`config.mk`:
```
export PLATFORM = ihp-sg13g2
export DESIGN_NAME = uart_byte_rx
export DESIGN_NICKNAME = d
export VERILOG_FILES = /design/src/rtl/uart_pkg.sv /design/src/rtl/uart_baud_tick.sv /design/src/rtl/uart_byte_rx.sv
export SDC_FILE = /design/constraint.sdc
export NUM_CORES = 1
export LEC_CHECK = 0
export BUFFER_PORTS_ARGS = -buffer_cell sg13g2_buf_2
export CORE_MARGIN = 20
export CORE_UTILIZATION = 50
export CTS_BUF_LIST = sg13g2_buf_2
export DETAILED_ROUTE_END_ITERATION = 10
export MAX_ROUTING_LAYER = Metal4
export PLACE_DENSITY = 0.71
export SYNTH_ARGS = -nofsm -noshare
export SYNTH_HDL_FRONTEND = slang
export SYNTH_SLANG_ARGS = --single-unit
```
`constraint.sdc`:
```
create_clock -name clk -period 2.9 [get_ports clk]
set_clock_uncertainty 0.05 [all_clocks]
set_input_delay 0.87 -clock clk [delete_from_list [all_inputs] [get_ports clk]]
set_output_delay 0.87 -clock clk [all_outputs]
set_load 0.05 [all_outputs]
```
`src/rtl/uart_pkg.sv`:
```
// Shared UART definitions: receiver FSM encoding, oversampling constants and
// the baud divider calculation used by both the transmitter and the receiver.
package uart_pkg;

  typedef enum logic [1:0] {
    IDLE  = 2'd0,
    START = 2'd1,
    DATA  = 2'd2,
    STOP  = 2'd3
  } rx_state_e;

  localparam int         OVERSAMPLE = 16;
  localparam logic [3:0] SAMPLE_LO  = 4'd7;
  localparam logic [3:0] SAMPLE_MID = 4'd8;
  localparam logic [3:0] SAMPLE_HI  = 4'd9;
  localparam logic [3:0] SUB_LAST   = 4'(OVERSAMPLE - 1);

  // Clocks per oversample tick; integer division truncates toward zero.
  function automatic int calc_bps_div(input int clk_freq, input int baud);
    return clk_freq / (baud * OVERSAMPLE);
  endfunction

endpackage

```
`src/rtl/uart_baud_tick.sv`:
```
// Oversample tick generator: free-running modulo-bps_div counter that can be
// held at zero so the tick phase lines up with a detected start edge.
module uart_baud_tick #(
  parameter int bps_div = 27
) (
  input  logic clk,
  input  logic reset_n,
  input  logic clr,
  output logic tick
);

  localparam int CNT_W = (bps_div > 1) ? $clog2(bps_div) : 1;
  localparam logic [CNT_W-1:0] CNT_LAST = CNT_W'(bps_div - 1);

  logic [CNT_W-1:0] div_cnt_q, div_cnt_d;

  assign tick = (div_cnt_q == CNT_LAST);

  always_comb begin
    div_cnt_d = div_cnt_q + 1'b1;
    if (clr || tick) begin
      div_cnt_d = '0;
    end
  end

  always_ff @(posedge clk or negedge reset_n) begin
    if (!reset_n) begin
      div_cnt_q <= '0;
    end else begin
      div_cnt_q <= div_cnt_d;
    end
  end

endmodule

```
`src/rtl/uart_byte_rx.sv`:
```
// 8N1 UART receiver with 16x oversampling, 3-sample majority per bit,
// false-start rejection and framing-error reporting.
module uart_byte_rx
  import uart_pkg::*;
#(
  parameter int clk_freq = 50000000,
  parameter int baud     = 115200
) (
  input  logic       clk,
  input  logic       reset_n,
  input  logic       uart_rx,
  output logic [7:0] data,
  output logic       rx_done,
  output logic       frame_err,
  output logic       rx_busy
);

  localparam int BPS_DIV = calc_bps_div(clk_freq, baud);

  logic       rx_meta_q, rx_s_q, rx_prev_q;
  rx_state_e  state_q, state_d;
  logic [3:0] sub_cnt_q, sub_cnt_d;
  logic [2:0] bit_cnt_q, bit_cnt_d;
  logic [7:0] shift_q, shift_d;
  logic [1:0] samp_q, samp_d;
  logic [7:0] data_q, data_d;
  logic       rx_done_q, rx_done_d;
  logic       frame_err_q, frame_err_d;
  logic       rx_busy_q, rx_busy_d;
  logic       tick, fall, maj;

  // Divider is held cleared while idle, so the first tick lands bps_div
  // clocks after START is entered.
  uart_baud_tick #(
    .bps_div(BPS_DIV)
  ) u_baud_tick (
    .clk    (clk),
    .reset_n(reset_n),
    .clr    (state_q == IDLE),
    .tick   (tick)
  );

  assign fall = !rx_s_q && rx_prev_q;
  // Samples 7 and 8 are stored; the current line value serves as sample 9.
  assign maj  = (samp_q[0] & samp_q[1]) | (samp_q[0] & rx_s_q) | (samp_q[1] & rx_s_q);

  always_comb begin
    state_d     = state_q;
    sub_cnt_d   = sub_cnt_q;
    bit_cnt_d   = bit_cnt_q;
    shift_d     = shift_q;
    samp_d      = samp_q;
    data_d      = data_q;
    rx_done_d   = 1'b0;
    frame_err_d = 1'b0;

    if (state_q == IDLE) begin
      sub_cnt_d = '0;
      bit_cnt_d = '0;
      if (fall) begin
        state_d = START;
      end
    end else if (tick) begin
      sub_cnt_d = sub_cnt_q + 4'd1;
      if (sub_cnt_q == SAMPLE_LO)  samp_d[0] = rx_s_q;
      if (sub_cnt_q == SAMPLE_MID) samp_d[1] = rx_s_q;
      if (sub_cnt_q == SUB_LAST)   bit_cnt_d = bit_cnt_q + 3'd1;

      unique case (state_q)
        START: begin
          if (sub_cnt_q == SAMPLE_HI && maj) begin
            state_d = IDLE;
          end else if (sub_cnt_q == SUB_LAST) begin
            state_d   = DATA;
            bit_cnt_d = '0;
          end
        end
        DATA: begin
          if (sub_cnt_q == SAMPLE_HI) begin
            shift_d = {maj, shift_q[7:1]};
          end
          if (sub_cnt_q == SUB_LAST && bit_cnt_q == 3'd7) begin
            state_d = STOP;
          end
        end
        STOP: begin
          // Leave mid stop bit so the rest of it is available for resync.
          if (sub_cnt_q == SAMPLE_HI) begin
            state_d = IDLE;
            if (maj) begin
              data_d    = shift_q;
              rx_done_d = 1'b1;
            end else begin
              frame_err_d = 1'b1;
            end
          end
        end
        default: state_d = IDLE;
      endcase
    end

    rx_busy_d = (state_d != IDLE);
  end

  always_ff @(posedge clk or negedge reset_n) begin
    if (!reset_n) begin
      rx_meta_q   <= 1'b1;
      rx_s_q      <= 1'b1;
      rx_prev_q   <= 1'b1;
      state_q     <= IDLE;
      sub_cnt_q   <= '0;
      bit_cnt_q   <= '0;
      data_q      <= 8'h00;
      rx_done_q   <= 1'b0;
      frame_err_q <= 1'b0;
      rx_busy_q   <= 1'b0;
    end else begin
      rx_meta_q   <= uart_rx;
      rx_s_q      <= rx_meta_q;
      rx_prev_q   <= rx_s_q;
      state_q     <= state_d;
      sub_cnt_q   <= sub_cnt_d;
      bit_cnt_q   <= bit_cnt_d;
      data_q      <= data_d;
      rx_done_q   <= rx_done_d;
      frame_err_q <= frame_err_d;
      rx_busy_q   <= rx_busy_d;
    end
  end

  always_ff @(posedge clk) begin
    shift_q <= shift_d;
    samp_q  <= samp_d;
  end

  assign data      = data_q;
  assign rx_done   = rx_done_q;
  assign frame_err = frame_err_q;
  assign rx_busy   = rx_busy_q;

endmodule

```
==> flow_summary_export.csv <==
group,metric,value,unit
synthesis,yosysTopAreaCellShare,60.9,%
synthesis,synth_warnings,1,
clock_tree,numClockSinks,38,
floorplan,die_y,118,µm
final_layout,drive_above_1_share,14.0,%
critical_path,cpPeakStageDelay,0.20,ns
clock_tree,insertion_delay,0.24,ns
synthesis,netlist_area,3060,µm²
critical_path,crit_fanout,2,
detailed_routing,vias,1126,
sta,worstMarginPinSlew,0.370,ns
global_routing,grt_util_all_layers,6.55,%
critical_path,critPathCaptureType,"output port",
global_routing,grt_pass1_vias,1150,
sta,fmax,662,MHz
final_layout,fillers,279,
synthesis,synth_flop_cell,"dfrbpq_1",
sta,tns,0,ns
clock_tree,clockRootBuffer,"buf_2",
synthesis,synth_xor_area_share,2.85,%
floorplan,die_w,118,µm
synthesis,synth_top_area_cell,"dfrbpq_1",
sta,finalHoldViolations,0,
synthesis,synth_area_leaders,"dfrbpq_1 61%, mux2_1 12%, nor2_1 2.4%",
power,ir_worst_vdd,1.32,mV
clock_tree,cts_hold_buffers,0,
detailed_routing,detail_route.wl_per_cell,24.9,µm
final_layout,utilization,59.6,%
floorplan,coreArea,5580,µm²
critical_path,critical_path.top_delay_family,"flip-flops",
final_layout,diodes,0,
synthesis,yosys.area_share.simple,16.3,%
sta,relSlewSlack,85.3,%
sta,drv_slew,0,
place,io_buffers,13,
global_routing,grt_pass1_wl,7.12,mm
floorplan,rows,19,
sta,layout_min_cycle_time,1.51,ns
clock_tree,clk_path_buf_depth,2,
detailed_routing,drtIter0Drc,93,
synthesis,avgSynthCellArea,21.2,µm²
place,gp_congestion,0.584,
final_layout,area_growth_syn_to_layout,9.03,%
critical_path,worstPathCellList,"buf_2",
power,powerDensity,331,nW/µm²
status,status,"finished, final reports clean",
synthesis,synth_compound_area_share,5.22,%
synthesis,syn_inst,144,
floorplan,die_area,14000,µm²
global_routing,grt-ovfl-total,0,
critical_path,critPathKind,"reg -> out",
critical_path,crit_path_top_delay_cell,"dfrbpq_1",
place,dp_hpwl,3.29,mm
detailed_routing,antenna_left,0,
critical_path,path_buf_inv,1,
detailed_routing,via_per_inst,6.33,
synthesis,synth_seq_cells,38,
detailed_routing,drc,0,
detailed_routing,routed_wl,4.44,mm
synthesis,synth_comb_area_leader,"simple AND/OR/NAND/NOR gates",
clock_tree,cts_tree,"built",
clock_tree,clkTransAtPathRegs,0.06,ns
power,p_leak,158,nW
worst_hold_path,min_path_type,"reg -> reg",
floorplan,start_util,54.7,%
synthesis,muxShareOfSynthArea,11.9,%
sta,drv_fanout,0,
detailed_routing,drt_pass1_iterations,4,
clock_tree,cts_setup_buffers,0,
critical_path,cp_data_arrival_time,0.59,ns
clock_tree,post_cts_resized,0,
critical_path,start_kind,"flip-flop",
critical_path,required,1.98,ns
clock_tree,numCtsBuffers,9,
sta,final.period_utilization,52.1,%
synthesis,synth.distinct_cells,26,
floorplan,num_tap_cells,0,
floorplan,io_pins,14,
global_routing,grt_max_degree,9,
final_layout,nets,181,
global_routing,antenna_found_initial,0,
synthesis,ys_seq_area_share,60.9,%
clock_tree,htree_levels,3,
job,cap_violations,0,
sta,grt_setup_unrepaired,"false",
sta,setup_violations,0,
-- where the power goes --
group | total, W | switching [W] | internal (W)
Clock | 0.000170 | 0.000107 | 0.0000630
Sequential | 0.000810 | 0.0000374 | 0.000773
Combinational | 0.000123 | 0.0000651 | 0.0000577
Total | 0.00110 | 0.000210 | 0.000893
-- registers in the layout, indices dropped and copies added, names as in the netlist --
| name | flops |
|---|---|
| bit_cnt_q | 3 |
| data | 8 |
| frame_err | 1 |
| rx_busy | 1 |
| rx_done | 1 |
| rx_meta_q | 1 |
| rx_prev_q | 1 |
| rx_s_q | 1 |
| samp_q | 2 |
| shift_q | 8 |
| state_q | 2 |
| sub_cnt_q | 4 |
| u_baud_tick.div_cnt_q | 5 |
-- synth_stat cells, types with 3 or more instances --
cell type / instances
nand3b_1: 5
a21o_1: 3
nand2_1: 8
inv_1: 8
a21oi_1: 5
mux2_1: 20
nand3_1: 5
or4_1: 3
nor2_1: 10
o21ai_1: 6
dfrbpq_1: 38
nor3_1: 7
xnor2_1: 4
buf_1: 3
-- layout make-up --
class | instances | area, µm² | area share, %
Sequential cell | 38 | 1860 | 55.9
Multi-Input combinational cell | 93 | 1110 | 33.2
Timing Repair Buffer | 18 | 154 | 4.63
Clock buffer | 9 | 81.6 | 2.45
Tie cell | 10 | 72.6 | 2.18
Inverter | 8 | 43.5 | 1.31
Clock inverter | 2 | 10.9 | 0.327
-- cell usage in the layout (no fill, tap or decap) --
| cell type | instances |
|---|---|
| dfrbpq_1 | 38 |
| buf_2 | 22 |
| mux2_1 | 20 |
| inv_1 | 10 |
| nor2_1 | 10 |
| tiehi | 10 |
| nand2_1 | 8 |
| nor3_1 | 7 |
| o21ai_1 | 6 |
| a21oi_1 | 5 |
| nand3b_1 | 5 |
| nand3_1 | 5 |
| buf_1 | 5 |
| xnor2_1 | 4 |
| or4_1 | 3 |
| a21o_1 | 3 |
| nor4_1 | 2 |
| or2_1 | 2 |
| nand2b_1 | 2 |
| nor2b_1 | 2 |
| a22oi_1 | 2 |
| xor2_1 | 2 |
| nand4_1 | 2 |
| nand2b_2 | 1 |
| nor4_2 | 1 |
| nor3_2 | 1 |
-- kinds of logic (layout without fill, tap and decap cells) --
kind of cell / Yosys count / count (layout)
and+or+nand+nor: 51 / 51
buffers and inverters: 12 / 37
other: 1 / 10
AOI/OAI and AO/OA: 16 / 16
xor gates and xnor gates: 6 / 6
DFF: 38 / 38
muxes: 20 / 20
-- worst paths after layout --
path	startpoint	to	slack, ns	cells past startpoint
setup / recovery	data[5]	data[5]	1.39	1
hold / removal	rx_meta_q	rx_s_q	0.16	0
setup reg to reg	u_baud_tick.div_cnt_q[0]	data[5]	1.45	4
hold reg to reg	rx_meta_q	rx_s_q	0.16	0
max in group asynchronous	reset_n	state_q[1]	1.69	2
min in group asynchronous	reset_n	data[6]	0.81	1
-- routing by layer --
metal | routed length (µm) | up-vias | global-route usage [%]
Metal5 | 0 | - | -
Metal4 | 196 | 0 | 0.205
Metal3 | 1880 | 26 | 7.06
Metal2 | 2370 | 514 | 12.2
Metal1 | - | 586 | -
-- metrics by stage --
step | setup slack [ns] | hold slack, ns | area, µm² | power [W] | cells
after floorplan | 1.63 | 0.134 | 3120 | 0.000913 | 153
after global placement | 1.44 | 0.135 | 3240 | 0.000937 | 167
after detailed placement | 1.44 | 0.138 | 3240 | 0.000942 | 167
after CTS | 1.36 | 0.159 | 3330 | 0.00111 | 178
after global routing | 1.33 | 0.165 | 3330 | 0.00115 | 178
final | 1.39 | 0.160 | 3330 | 0.00110 | 178
Note: power is estimated with default switching activity, not from simulation.
